**src/rtl/enc_pkg.sv**
```systemverilog
// Shared constants and types for the 8-to-3 encoder serializer.
package enc_pkg;

  localparam int ENC_WIDTH  = 8;
  localparam int ENC_CODE_W = 3;

  typedef enum logic {
    IDLE = 1'b0,
    EMIT = 1'b1
  } enc_state_t;

  typedef logic [ENC_CODE_W-1:0] enc_code_t;

endpackage

```
**src/rtl/encoder_83_serializer_prio_enc.sv**
```systemverilog
// Combinational find-first-set: lowest set index (MSB_FIRST=0) or highest (MSB_FIRST=1).
module prio_enc #(
  parameter int WIDTH     = 8,
  parameter int MSB_FIRST = 0,
  localparam int CODE_W   = $clog2(WIDTH)
) (
  input  logic [WIDTH-1:0]  req,
  output logic [CODE_W-1:0] code,
  output logic              found
);

  // Later loop iterations override earlier ones, so scan toward the winning end.
  always_comb begin
    code  = '0;
    found = 1'b0;
    for (int i = 0; i < WIDTH; i++) begin
      if (MSB_FIRST != 0) begin
        if (req[i]) begin
          code  = CODE_W'(i);
          found = 1'b1;
        end
      end else begin
        if (req[WIDTH-1-i]) begin
          code  = CODE_W'(WIDTH-1-i);
          found = 1'b1;
        end
      end
    end
  end

endmodule

```
**src/rtl/encoder_83_serializer.sv**
```systemverilog
// Serializes an accepted request vector into one binary index per output handshake.
// Optional macro ENC_POPCOUNT_EN adds req_count, the popcount of the accepted vector.
//
// state | meaning
// IDLE  | ready for a new vector, no code presented
// EMIT  | presenting the priority-encoded index of the pending mask
module encoder_83_serializer
  import enc_pkg::*;
#(
  parameter int WIDTH     = ENC_WIDTH,
  parameter int MSB_FIRST = 0,
  localparam int CODE_W   = $clog2(WIDTH)
) (
  input  logic              clk,
  input  logic              rst,
  input  logic              req_valid,
  output logic              req_ready,
  input  logic [WIDTH-1:0]  req_vec,
  output logic              out_valid,
  input  logic              out_ready,
  output logic [CODE_W-1:0] out_code,
  output logic              out_last,
`ifdef ENC_POPCOUNT_EN
  output logic [CODE_W:0]   req_count,
`endif
  output logic              zero_drop
);

  enc_state_t        r_state;
  enc_state_t        w_state_nxt;
  logic [WIDTH-1:0]  r_pend;
  logic [WIDTH-1:0]  w_pend_nxt;
  logic              r_zero_drop;
  logic              w_zero_nxt;
  logic              w_accept;
  logic              w_found;
  logic              w_onehot;
  logic [WIDTH-1:0]  w_clr_mask;
  logic [CODE_W-1:0] w_code;

  prio_enc #(
    .WIDTH     (WIDTH),
    .MSB_FIRST (MSB_FIRST)
  ) u_prio_enc (
    .req   (r_pend),
    .code  (w_code),
    .found (w_found)
  );

  assign w_onehot   = (r_pend != '0) && ((r_pend & (r_pend - WIDTH'(1))) == '0);
  assign w_clr_mask = WIDTH'(1) << w_code;

  assign req_ready = (r_state == IDLE);
  assign out_valid = (r_state == EMIT) && w_found;
  assign out_code  = w_code;
  assign out_last  = (r_state == EMIT) && w_onehot;
  assign zero_drop = r_zero_drop;

  always_comb begin
    w_state_nxt = r_state;
    w_pend_nxt  = r_pend;
    w_zero_nxt  = 1'b0;
    w_accept    = 1'b0;
    case (r_state)
      IDLE: begin
        if (req_valid) begin
          w_accept = 1'b1;
          if (req_vec != '0) begin
            w_pend_nxt  = req_vec;
            w_state_nxt = EMIT;
          end else begin
            w_zero_nxt = 1'b1;
          end
        end
      end
      EMIT: begin
        if (out_ready) begin
          w_pend_nxt = r_pend & ~w_clr_mask;
          if (w_onehot) begin
            w_state_nxt = IDLE;
          end
        end
      end
      default: w_state_nxt = IDLE;
    endcase
  end

  always_ff @(posedge clk or posedge rst) begin
    if (rst) begin
      r_state     <= IDLE;
      r_pend      <= '0;
      r_zero_drop <= 1'b0;
    end else begin
      r_state     <= w_state_nxt;
      r_pend      <= w_pend_nxt;
      r_zero_drop <= w_zero_nxt;
    end
  end

`ifdef ENC_POPCOUNT_EN
  logic [CODE_W:0] r_count;
  logic [CODE_W:0] w_popcnt;

  always_comb begin
    w_popcnt = '0;
    for (int i = 0; i < WIDTH; i++) begin
      w_popcnt = w_popcnt + {{CODE_W{1'b0}}, req_vec[i]};
    end
  end

  // An all-zero vector naturally counts to 0, so zero_drop accepts need no special case.
  always_ff @(posedge clk or posedge rst) begin
    if (rst) begin
      r_count <= '0;
    end else if (w_accept) begin
      r_count <= w_popcnt;
    end
  end

  assign req_count = r_count;
`else
  logic w_accept_unused;
  assign w_accept_unused = w_accept;
`endif

endmodule

```
**config.mk**
```make
export PLATFORM = ihp-sg13g2
export DESIGN_NAME = encoder_83_serializer
export DESIGN_NICKNAME = d
export VERILOG_FILES = /design/src/rtl/enc_pkg.sv /design/src/rtl/encoder_83_serializer_prio_enc.sv /design/src/rtl/encoder_83_serializer.sv
export SDC_FILE = /design/constraint.sdc
export NUM_CORES = 1
export LEC_CHECK = 0
export BUFFER_PORTS_ARGS = -buffer_cell sg13g2_buf_2
export CAP_MARGIN = 20
export CORE_AREA = 17 17 80 83
export CTS_CLUSTER_DIAMETER = 30
export DETAILED_ROUTE_END_ITERATION = 12
export DIE_AREA = 0 0 97 100
export HOLD_SLACK_MARGIN = 0.06
export SKIP_CTS_REPAIR_TIMING = 1
export SLEW_MARGIN = 20
export SYNTH_ARGS = -nofsm -noshare
export SYNTH_HDL_FRONTEND = slang
export SYNTH_SLANG_ARGS = --single-unit
```
**constraint.sdc**
```tcl
create_clock -name clk -period 1.75 [get_ports clk]
set_clock_uncertainty 0.1 [all_clocks]
set_input_delay 0.2625 -clock clk [delete_from_list [all_inputs] [get_ports clk]]
set_output_delay 0.2625 -clock clk [all_outputs]
set_load 0.005 [all_outputs]
```
### Word level (Yosys, flattened, before mapping)

Cells that the tools add are included.

| word-level totals | value |
|---|---|
| flip-flop bits (word level) | 10 |
| output and inout bits | 7 |
| bits in read-only memories | 0 |
| latch bits | 0 |
| RAM bits | 0 |
| input port bits | 12 |
| memories | 0 |

| operators by class | value |
|---|---|
| multipliers | 0 |
| shift-type cells | 1 |
| mux-type cells | 28 |
| reductions and logical operators | 7 |
| divide/modulo/power cells | 0 |
| magnitude comparators | 0 |
| bitwise gates (word level) | 4 |
| add/subtract/negate cells | 1 |
| equality and inequality tests | 3 |

Operators by type and width:

| kind | count |
|---|---|
| $mux W3 | 8 |
| $mux W8 | 3 |
| $and A8 B8 Y8 | 2 |
| $pmux W8 S2 | 1 |
| $reduce_bool A8 Y1 | 2 |
| $mux W1 | 15 |
| $logic_not A8 Y1 | 1 |
| $not A8 Y8 | 1 |
| $shl A1 B3 Y8 const A | 1 |
| $sub A8 B1 Y8 const B | 1 |
| $ne A2 B2 Y1 const B | 2 |
| $logic_and A1 B1 Y1 | 3 |
| $reduce_and A3 Y1 | 1 |
| $ne A2 B1 Y1 const B | 1 |
| $pmux W1 S2 | 1 |
| $not A1 Y1 | 1 |

### Longest topological paths before layout

Gate-level depths: netlist of run 1.

| logic depth | value |
|---|---|
| depth in word-level cells | 13 |
| gate-level depth with buffers | 5 |

### Cells and area by module

A second synthesis of run 1 with hierarchy kept.

| unflattened totals | value |
|---|---|
| cells, all modules | 97 |
| area total of the unflattened synthesis | 1261.0 sq um |

Modules (own cells, without submodules):

| module | cells an instance | area an instance (sq um) | seq. area each (sq um) | instances |
|---|---|---|---|---|
| encoder_83_serializer | 81 | 1106.7 | 489.9 | 1 |
| prio_enc | 16 | 154.2 | 0.0 | 1 |

### Least setup slack after synthesis of run 1

Ideal clock, no wire load.

| timing path | value |
|---|---|
| kind | register to output |
| start point | register r_pend[3] |
| end point | output port out_last |
| data required time | 1.387 ns |
| stages on the path, launching flop included | 6 |
| path slack | 0.498 ns |
| arrival | 0.889 ns |
| path through | dfrbpq_1 -> nor4_2 -> nand4_1 -> nand4_1 -> a21o_1 -> and2_1 |

| between the ends | value |
|---|---|
| word-level cells in the longest chain between the ends | 5 |
| elaborated cells between the ends (all ways) | 6 |
| those cells by class | 1 x add/sub; 1 x bitwise; 4 x reduce/logical |

Ends and longest elaborated chain:

| what | RTL line | RTL |
|---|---|---|
| start: declaration | encoder_83_serializer.sv:31 | `logic [WIDTH-1:0] r_pend;` |
| start signal: assignment | encoder_83_serializer.sv:95 | `r_pend <= w_pend_nxt;` |
| $sub A8 B1 Y8 | encoder_83_serializer.sv:50 | `assign w_onehot = (r_pend != '0) && ((r_pend & (r_pend - WIDTH'(1))) == '0);` |
| $and A8 B8 Y8 | encoder_83_serializer.sv:50 |  |
| $logic_not A8 Y1 | encoder_83_serializer.sv:50 |  |
| $logic_and A1 B1 Y1 (*) | encoder_83_serializer.sv:50 |  |
| $logic_and A1 B1 Y1 (*) | encoder_83_serializer.sv:56 | `assign out_last = (r_state == EMIT) && w_onehot;` |
| end: declaration | encoder_83_serializer.sv:22 | `output logic out_last,` |

Every way passes the cells marked *; elsewhere a longest branch is shown, timed or not.

### Final worst setup path of run 1

Ends and elaborated chain as after synthesis.

==> impl_metrics.tcl, run 1 <==
set metrics [dict create \
    status "finished, final reports clean" \
    initial_core_util 0.311 \
    dp_cells 104 \
    final_common_cell "buf_2" \
    setup_viol 0 \
    path_cells "nor4_2, nand4_1, nand4_1, a21o_1, and2_1, buf_2" \
    overflow 0 \
    core-area_mm2 0.00377 \
    p_switching_mw 0.400 \
    avgSynthCellArea_um2 13.8 \
    root_buffer "buf_2" \
    synth_compound_gate_area_share 0.178 \
    max_slew_margin 0.862 \
    worstSkewPairLatency_ns 0.16 \
    grt_busiest_layer "Metal2" \
    worstSetupPathType "flop to output port" \
    fin_area_mm2 0.00137 \
    synth_comb_area_leader "simple AND/OR/NAND/NOR gates" \
    cp_max_fo 8 \
    die_width_um 97 \
    wirelength_mm 2.46 \
    cts_sinks 10 \
    grt_pass1_wl_mm 3.97 \
    grt_max_degree 9 \
    grt_setup_unrepaired "false" \
    yosysWarnings 1 \
    finalSetupTns_ns 0 \
    yosysSeqAreaShare 0.417 \
    antenna_cells 0 \
    ant_nets 0 \
    cap_viol_max_count 0 \
    final_layout_size_suffix_gt1_frac 0.234 \
    hold_viol 0 \
    antenna_found_initial 0 \
    cp-end-kind "output port" \
    worstMarginPinSlew_ns 0.346 \
    routedWlPerCell_um 23.0 \
    nets 121 \
    route.detailed.drc 0 \
    final_cell_mix "21 x buf_2, 12 x o21ai_1, 11 x nor2_1" \
    fin_ws_ns 0.105 \
    cts_buffers 3 \
    path_common_cell "nand4_1" \
    area_growth_pct 16.8 \
    grtUsagemetal3 0.0638 \
    vdd_drop_max_mv 3.96 \
    clk_pin_slew_worst_paths_ns 0.05 \
    drv_fanout 0 \
    cp_slowest_cell "nor4_2" \
    cp.arrival_ns 1.28 \
    max_freq_ghz 0.608 \
    switching_share 0.358 \
    dp_hpwl_mm 1.99 \
    grt_use_total 0.0376 \
    viasPerCell 6.25 \
    cp.required_ns 1.39 \
    post-route-period-util 0.940 \
    clk_path_buf_depth 2 \
    instances_no_fill 107 \
    syn_area_mm2 0.00117 \
    seqPwrFrac 0.465 \
    hp-class "primary input to flop" \
    dp_slack_ns 0.297 \
    crit_path_max_incr_delay_ns 0.34 \
    dieArea_mm2 0.00970 \
    power_density_mw_per_mm2 815 \
    tap-cell-count 0 \
    layout_min_cycle_time_ns 1.65 \
    synthCells 85 \
    fin_util 0.363 \
    drtIter0Drc 30 \
    dieHeight_um 100 \
    metal2_usage 0.0900 \
    grtUsagemetal4 0 \
    leakage_nw 152 \
    drtPass1Iterations 4 \
    synth_nets 97 \
    synthMuxAreaShare 0.0155 \
    maxSlewViolCount 0 \
    io_buffers 18 \
    vias 669 \
    cts_tree "built" \
    p_int_mw 0.718 \
    grt_pass1_vias 689 \
    fp-row-count 16 \
    cp-start-kind "flop" \
    synth-xor-area-share 0.0124 \
    gp_congestion 0.506 \
    dpl-instance-area_mm2 0.00134 \
    synth-simple-area-share 0.331 \
    clkPwrFrac 0.070 \
    h-tree-depth 1 \
    pin_count 19 \
    pwr-share-comb 0.465 \
    ys_ff_latch 10 \
    synthDistinctLibCells 24 \
]
[path summary, 6_finish.rpt]
| check | to | depth (start not counted) | startpoint | slack [ns] |
|---|---|---|---|---|
| max in group asynchronous | r_pend[0] | 3 | rst | 1.02 |
| worst min-delay path | r_pend[0] | 3 | req_vec[0] | 0.17 |
| worst max-delay path | out_last | 6 | r_pend[3] | 0.10 |
| worst max register to register | r_state | 5 | r_pend[3] | 0.52 |
| min in group asynchronous | r_pend[7] | 2 | rst | 0.30 |
| worst min register to register | r_pend[4] | 2 | r_pend[4] | 0.25 |
[area by class of cell]
type                    instances  area [um2]
fillers                       267        2400
multi-input cells              65         630
flip-flops and latches         10         490
repair buffers                 19         171
inverters                      10        54.4
clock buffers                   3        27.2
[worst max-delay path: cells and delay by family (launching register included)]
family / cells / cell delay (ns)
and+or+nand+nor: 4 / 0.71
DFF: 1 / 0.24
AOI/OAI and AO/OA: 1 / 0.10
buffers and inverters: 1 / 0.07
[routing by layer]
metal	wire length (um)	vias to the layer above	share of wire
Metal5	0	-	0
Metal4	37	0	0.015
Metal3	1270	4	0.52
Metal2	1150	319	0.47
Metal1	-	346	-
[state kept, by name, summed over array words and instances, names as in the netlist]
register / cells
r_pend: 8
r_state: 1
zero_drop: 1
[stage by stage]
stage / hold slack (ns) / power, mW
final: 0.168 / 1.12
after detailed placement: 0.235 / 1.05
after global routing: 0.168 / 1.21
after floorplan: 0.201 / 0.861
after global placement: 0.234 / 1.04
after CTS: 0.169 / 1.13
[kinds of logic after synthesis]
| kind of cell | count (synthesis) |
|---|---|
| muxes | 1 |
| buffers and inverters | 10 |
| xor gates and xnor gates | 1 |
| DFF | 10 |
| AOI/OAI and AO/OA | 21 |
| and+or+nand+nor | 42 |
[cell usage after synthesis]
library cell	instances	area [um2]
a21o_1	2	25.4
a21oi_1	5	45.4
a21oi_2	1	14.5
a221oi_1	1	14.5
and2_1	2	18.1
and3_1	1	12.7
dfrbpq_1	10	490
inv_1	10	54.4
mux2_1	1	18.1
nand2_1	6	43.5
nand2_2	1	10.9
nand2b_1	3	27.2
nand3_1	1	9.07
nand3b_1	1	12.7
nand4_1	5	54.4
nor2_1	11	79.8
nor2b_1	4	36.3
nor2b_2	1	12.7
nor3_1	2	18.1
nor4_1	2	21.8
nor4_2	1	21.8
o21ai_1	12	109
or2_1	1	9.07
xnor2_1	1	14.5
[power by group through the flow]
stage               Clock, mW  Sequential [mW]  Combinational [mW]
floorplan                   0            0.504               0.357
global placement            0            0.519               0.518
detailed placement          0            0.525               0.526
CTS                    0.0798            0.519               0.529
global route           0.0866            0.531               0.594
finish                 0.0787            0.520               0.520
Power figures use the tool's default switching activity.
==> run 2, diff against run 1 <==
--- a/config.mk
+++ b/config.mk
@@ -9,6 +9,7 @@
 export CAP_MARGIN = 20
 export CORE_AREA = 17 17 80 83
 export CTS_CLUSTER_DIAMETER = 30
+export CTS_CLUSTER_SIZE = 8
 export DETAILED_ROUTE_END_ITERATION = 12
 export DIE_AREA = 0 0 97 100
 export HOLD_SLACK_MARGIN = 0.06
@@ -16,4 +17,5 @@
 export SLEW_MARGIN = 20
 export SYNTH_ARGS = -nofsm -noshare
 export SYNTH_HDL_FRONTEND = slang
+export SYNTH_HIERARCHICAL = 1
 export SYNTH_SLANG_ARGS = --single-unit
==> run 2 against run 1 <==
Against the previous run: cell count grew 12%; synthesized area grew 7.4%; clock power shrank 0.8%; register-to-register slack lost 0.05 ns; power grew 1.0%; fmax grew 2.1%; core utilization grew 2.5 points; sequential power shrank 2%; clock-buffer cell count is the same; first-iteration DRC count grew 80%; combinational power grew 4.6%; routed wire length grew 6.4%.
==> impl_metrics.tcl, run 2 <==
set metrics [dict create \
    hold_viol 0 \
    rr_startpoint "r_pend[4]" \
    route.detailed.drc 0 \
    final_common_cell "buf_2" \
    grt_pass1_vias 724 \
    core-area_mm2 0.00377 \
    cp_max_fo 7 \
    cp.required_ns 1.39 \
    yosysWarnings 4 \
    setup_viol 0 \
    gp_congestion 0.549 \
    post-route-period-util 0.921 \
    synthTopCellsByArea "dfrbpq_1 39%, nand2_1 10%, o21ai_1 8.6%" \
    overflow 0 \
    layout_min_cycle_time_ns 1.61 \
    grt_max_degree 9 \
    final_cell_mix "21 x buf_2, 18 x nand2_1, 12 x o21ai_1" \
    register_area_um2 490 \
    drtIter0Drc 54 \
    syn_area_mm2 0.00126 \
    rrSetupSlack_ns 0.47 \
    drv_fanout 0 \
    hp-class "primary input to flop" \
    synth.top_cell.area_share 0.389 \
    dp_hpwl_mm 2.18 \
    crit_path_max_incr_delay_ns 0.26 \
    clk_pin_slew_worst_paths_ns 0.05 \
    fill_cells 257 \
    top_layer "Metal4" \
    drtPass1Iterations 4 \
    synthDistinctLibCells 21 \
    worstSetupPathType "flop to output port" \
    final_layout_size_suffix_gt1_frac 0.217 \
    io_buffers 18 \
    regMostFlops "r_pend" \
    wl_metal2_mm 1.29 \
    wirelength_mm 2.62 \
    yosysSeqAreaShare 0.389 \
    synthTopCellsByCount "18 x nand2_1, 12 x o21ai_1, 10 x a21oi_1, 10 x dfrbpq_1, 10 x inv_1" \
    wl_metal4_um 53 \
    dpl-instance-area_mm2 0.00144 \
    die_width_um 97 \
    vdd_drop_max_mv 5.44 \
    p_total_mw 1.13 \
    pin_count 19 \
    cap_viol_max_count 0 \
    initial_core_util 0.334 \
    max_slew_margin 0.892 \
    tap-cell-count 0 \
    yosysMostFrequentCell "nand2_1" \
    ys_ff_latch 10 \
    multi_input_area_um2 708 \
    finalSetupTns_ns 0 \
    status "finished, final reports clean" \
    fp-row-count 16 \
    cts_buffers 3 \
    largest_register_ffs 8 \
    dieHeight_um 100 \
    area_growth_pct 16.1 \
    grt_pass1_wl_mm 4.28 \
    metal3_length_mm 1.27 \
    power_density_mw_per_mm2 771 \
    worstSkewPairLatency_ns 0.16 \
    nets 134 \
    ant_nets 0 \
    dieArea_mm2 0.00970 \
    cp.arrival_ns 1.25 \
    clk_path_buf_depth 2 \
    cp-end-kind "output port" \
    antenna_cells 0 \
    avgSynthCellArea_um2 13.0 \
    startpoint "r_pend[0]" \
    synthCells 97 \
    synth_largest_area_cell "dfrbpq_1" \
    fin_area_mm2 0.00146 \
    routedWlPerCell_um 21.8 \
    synth_nets 109 \
    ys.flop_type "dfrbpq_1" \
    maxSlewViolCount 0 \
    vias 726 \
    path_cells "nor4_2, nand4_1, and4_1, o21ai_1, and2_1, buf_2" \
    max_freq_ghz 0.621 \
    leakage_nw 147 \
    cp-start-kind "flop" \
    antenna_found_initial 0 \
    viasPerCell 6.05 \
    worstMarginPinSlew_ns 0.270 \
    min_from "req_vec[4]" \
    grt_use_total 0.0415 \
    grt_setup_unrepaired "false" \
    cts_tree "built" \
    cp_slowest_cell "nor4_2" \
    root_buffer "buf_2" \
    cts_sinks 10 \
    h-tree-depth 1 \
]
==> run 2: cell count changes after synthesis, sizes merged, moves of 2 or more <==
cell,delta
a21o,-2
nor2b,+2
a21oi,+5
nand2,+11
nor2,-4
nand2b,-3
==> run 2: report_power, final <==
part	switching (mW)	internal (mW)	total [mW]
combinational	0.300	0.244	0.544
clock	0.0439	0.0340	0.0781
sequential	0.0823	0.425	0.507
total	0.426	0.703	1.13
==> run 2: cell families (layout without fill, tap and decap cells) <==
logic type,after synthesis,after routing,share of synthesized area
AND/OR/NAND/NOR,52,52,0.383
AO/OA/AOI/OAI,24,24,0.178
buffers and inverters,11,34,0.0504
flip-flops,10,10,0.389
==> run 2: per-stage QoR <==
step                cells  hold slack [ns]  setup WS [ns]  utilization
floorplan              97            0.221          0.565            -
global placement      117            0.264          0.417        0.381
detailed placement    117            0.252          0.335        0.381
CTS                   120            0.157          0.139        0.388
global route          120            0.154         0.0257        0.388
finish                120            0.164          0.139        0.388
==> run 2: final cells by class <==
cell class | count | share of cell area
Multi-Input combinational cell | 76 | 0.483
Timing Repair Buffer | 21 | 0.126
Clock buffer | 3 | 0.0186
Inverter | 10 | 0.0372
Sequential cell | 10 | 0.335
==> run 2: final timing paths <==
kind	depth (start not counted)	to
min in group asynchronous	2	zero_drop
hold reg to reg	2	r_pend[1]
max in group asynchronous	3	r_state
setup reg to reg	7	r_pend[2]
setup / recovery	6	out_last
hold / removal	3	r_pend[4]
==> run 2: per-layer routing <==
metal / vias to the layer above / track usage
Metal3: 13 / 0.0649
Metal4: 0 / 0
Metal2: 327 / 0.107
Metal1: 386 / -
Metal5: - / 0
==> run 2: critical path: cells and delay by family, from the launching register on <==
| family | cells | cell delay [ns] |
|---|---|---|
| buffers and inverters | 1 | 0.07 |
| flip-flops | 1 | 0.24 |
| AND/OR/NAND/NOR | 4 | 0.71 |
| AO/OA/AOI/OAI | 1 | 0.08 |
==> run 3, diff against run 2 <==
==> constraint.sdc (replaced) <==
create_clock -name clk -period 1.3 [get_ports clk]
set_clock_uncertainty 0.1 [all_clocks]
set_input_delay 0.195 -clock clk [delete_from_list [all_inputs] [get_ports clk]]
set_output_delay 0.195 -clock clk [all_outputs]
set_load 0.005 [all_outputs]
==> run 3 against run 2 <==
Against the previous run: the run now ends with setup timing unresolved; first-iteration DRC count rose by 7.4%; cell area grew 7.9%; hold slack worse by 0.067 ns; sequential power rose by 33%; sequential share of layout area is 2.0 points lower; critical path depth did not move; via count rose by 6.1%; flip-flop and latch count did not move; worst setup slack worse by 0.29 ns; power up 50%; cell count rose by 10%; clock-buffer cell count did not move; critical path type unchanged; largest cell class unchanged.
==> impl_metrics.tcl, run 3 (same netlist as run 2, synthesis figures left out) <==
set metrics [dict create \
    final_common_cell "buf_2" \
    grt_max_degree 9 \
    critical_path_buf_inv_count 1 \
    p_switching_mw 0.638 \
    status "finished, violations left" \
    routedWlPerCell_um 21.4 \
    max_slew_margin 0.908 \
    ant_nets 0 \
    overflow 0 \
    initial_core_util 0.334 \
    antenna_found_initial 0 \
    multi_input_area_um2 720 \
    antenna_cells 0 \
    seqPwrFrac 0.398 \
    fin_util 0.419 \
    dieHeight_um 100 \
    power_density_mw_per_mm2 1070 \
    cap_viol_max_count 0 \
    leakage_nw 143 \
    largest_register_ffs 8 \
    p_int_mw 1.05 \
    gp_congestion 0.549 \
    holdWs_ns 0.0978 \
    max_freq_ghz 0.691 \
    fp-row-count 16 \
    clkPwrFrac 0.063 \
    critPathTopFamily "simple AND/OR/NAND/NOR gates" \
    cts_buffers 3 \
    area_growth_pct 25.3 \
    cp.required_ns 1.00 \
    hold_viol 0 \
    nets 146 \
    drtIter0Drc 58 \
    fin_ws_ns -0.146 \
    route.detailed.drc 0 \
    cp-end-kind "output port" \
    grt_pass1_vias 770 \
    drtPass1Iterations 4 \
    final_layout_size_suffix_gt1_frac 0.265 \
    tap-cell-count 0 \
    violations "setup timing" \
    dp_hpwl_mm 2.39 \
    die_width_um 97 \
    wl_metal2_mm 1.40 \
    viasPerCell 5.83 \
    wirelength_mm 2.83 \
    register_area_um2 497 \
    pin_count 19 \
    crit_path_max_incr_delay_ns 0.23 \
    wl_metal4_um 73 \
    cp-start-kind "flop" \
    cp.arrival_ns 1.15 \
    cts_tree "built" \
    worstSkewPairLatency_ns 0.16 \
    fill_cells 243 \
    finalSetupTns_ns -0.146 \
    setup_viol 1 \
    top_layer "Metal4" \
    regMostFlops "r_pend" \
    metal3_length_mm 1.36 \
    root_buffer "buf_2" \
    post-route-period-util 1.11 \
    dieArea_mm2 0.00970 \
    pwr-share-comb 0.540 \
    grt_pass1_wl_mm 4.50 \
    clk_path_buf_depth 2 \
    drv_fanout 0 \
    hp-class "primary input to flop" \
    cts_sinks 10 \
    cp_max_fo 5 \
    worstMarginPinSlew_ns 0.232 \
    maxSlewViolCount 0 \
    grt_setup_unrepaired "true" \
    clk_pin_slew_worst_paths_ns 0.06 \
    layout_min_cycle_time_ns 1.45 \
    worstSetupPathType "flop to output port" \
    vias 770 \
    path_cells "nor4_2, nand4_1, and4_1, o21ai_1, and2_1, buf_2" \
    io_buffers 18 \
    core-area_mm2 0.00377 \
    vdd_drop_max_mv 7.75 \
    cp_slowest_cell "nor4_2" \
    h-tree-depth 1 \
    grt_use_total 0.0429 \
    final_cell_mix "22 x buf_2, 17 x nand2_1, 13 x buf_1" \
    switching_share 0.377 \
]
[run 3: layout make-up]
cell class,instances,area share
Clock buffer,3,0.0172
Timing Repair Buffer,33,0.178
Inverter,10,0.0344
Sequential cell,10,0.315
Multi-Input combinational cell,76,0.456
[run 3: routing by layer]
layer   track usage  up-vias
Metal1            -      412
Metal2        0.106      339
Metal3       0.0706       19
Metal4            0        0
Metal5            0        -
[run 3: worst reg2reg max path: stages, from the launching register on]
cell      delay, ns
dfrbpq_2       0.21
buf_1          0.09
or2_1          0.13
nor2b_2        0.06
nor2b_2        0.11
buf_4          0.11
nand3b_1       0.11
a21oi_1        0.10
o21ai_1        0.06
[run 3: path summary, 6_finish.rpt]
check	end	depth (start not counted)	slack, ns	from
setup / recovery	out_last	6	-0.15	r_pend[1]
hold reg to reg	r_pend[0]	2	0.22	r_pend[0]
setup reg to reg	r_pend[5]	8	0.10	r_pend[0]
hold / removal	r_pend[1]	3	0.1	req_vec[1]
max in group asynchronous	r_state	3	0.64	rst
min in group asynchronous	r_pend[1]	2	0.16	rst
[run 3: power groups by stage]
stage / clock [mW] / combinational, mW / sequential (mW)
finish: 0.106 / 0.913 / 0.673
global route: 0.121 / 1.02 / 0.685
CTS: 0.107 / 0.830 / 0.663
detailed placement: 0 / 0.827 / 0.671
global placement: 0 / 0.802 / 0.670
floorplan: 0 / 0.509 / 0.669
[run 3: stage by stage]
step | power, mW | cell area (um2) | instances | setup WS, ns
3_3_place_gp | 1.47 | 1500 | 125 | 0.0823
5_1_grt | 1.82 | 1580 | 132 | -0.256
2_1_floorplan | 1.18 | 1260 | 97 | 0.183
6_report | 1.69 | 1580 | 132 | -0.146
4_1_cts | 1.60 | 1520 | 128 | -0.181
3_5_place_dp | 1.50 | 1500 | 125 | 0.00713
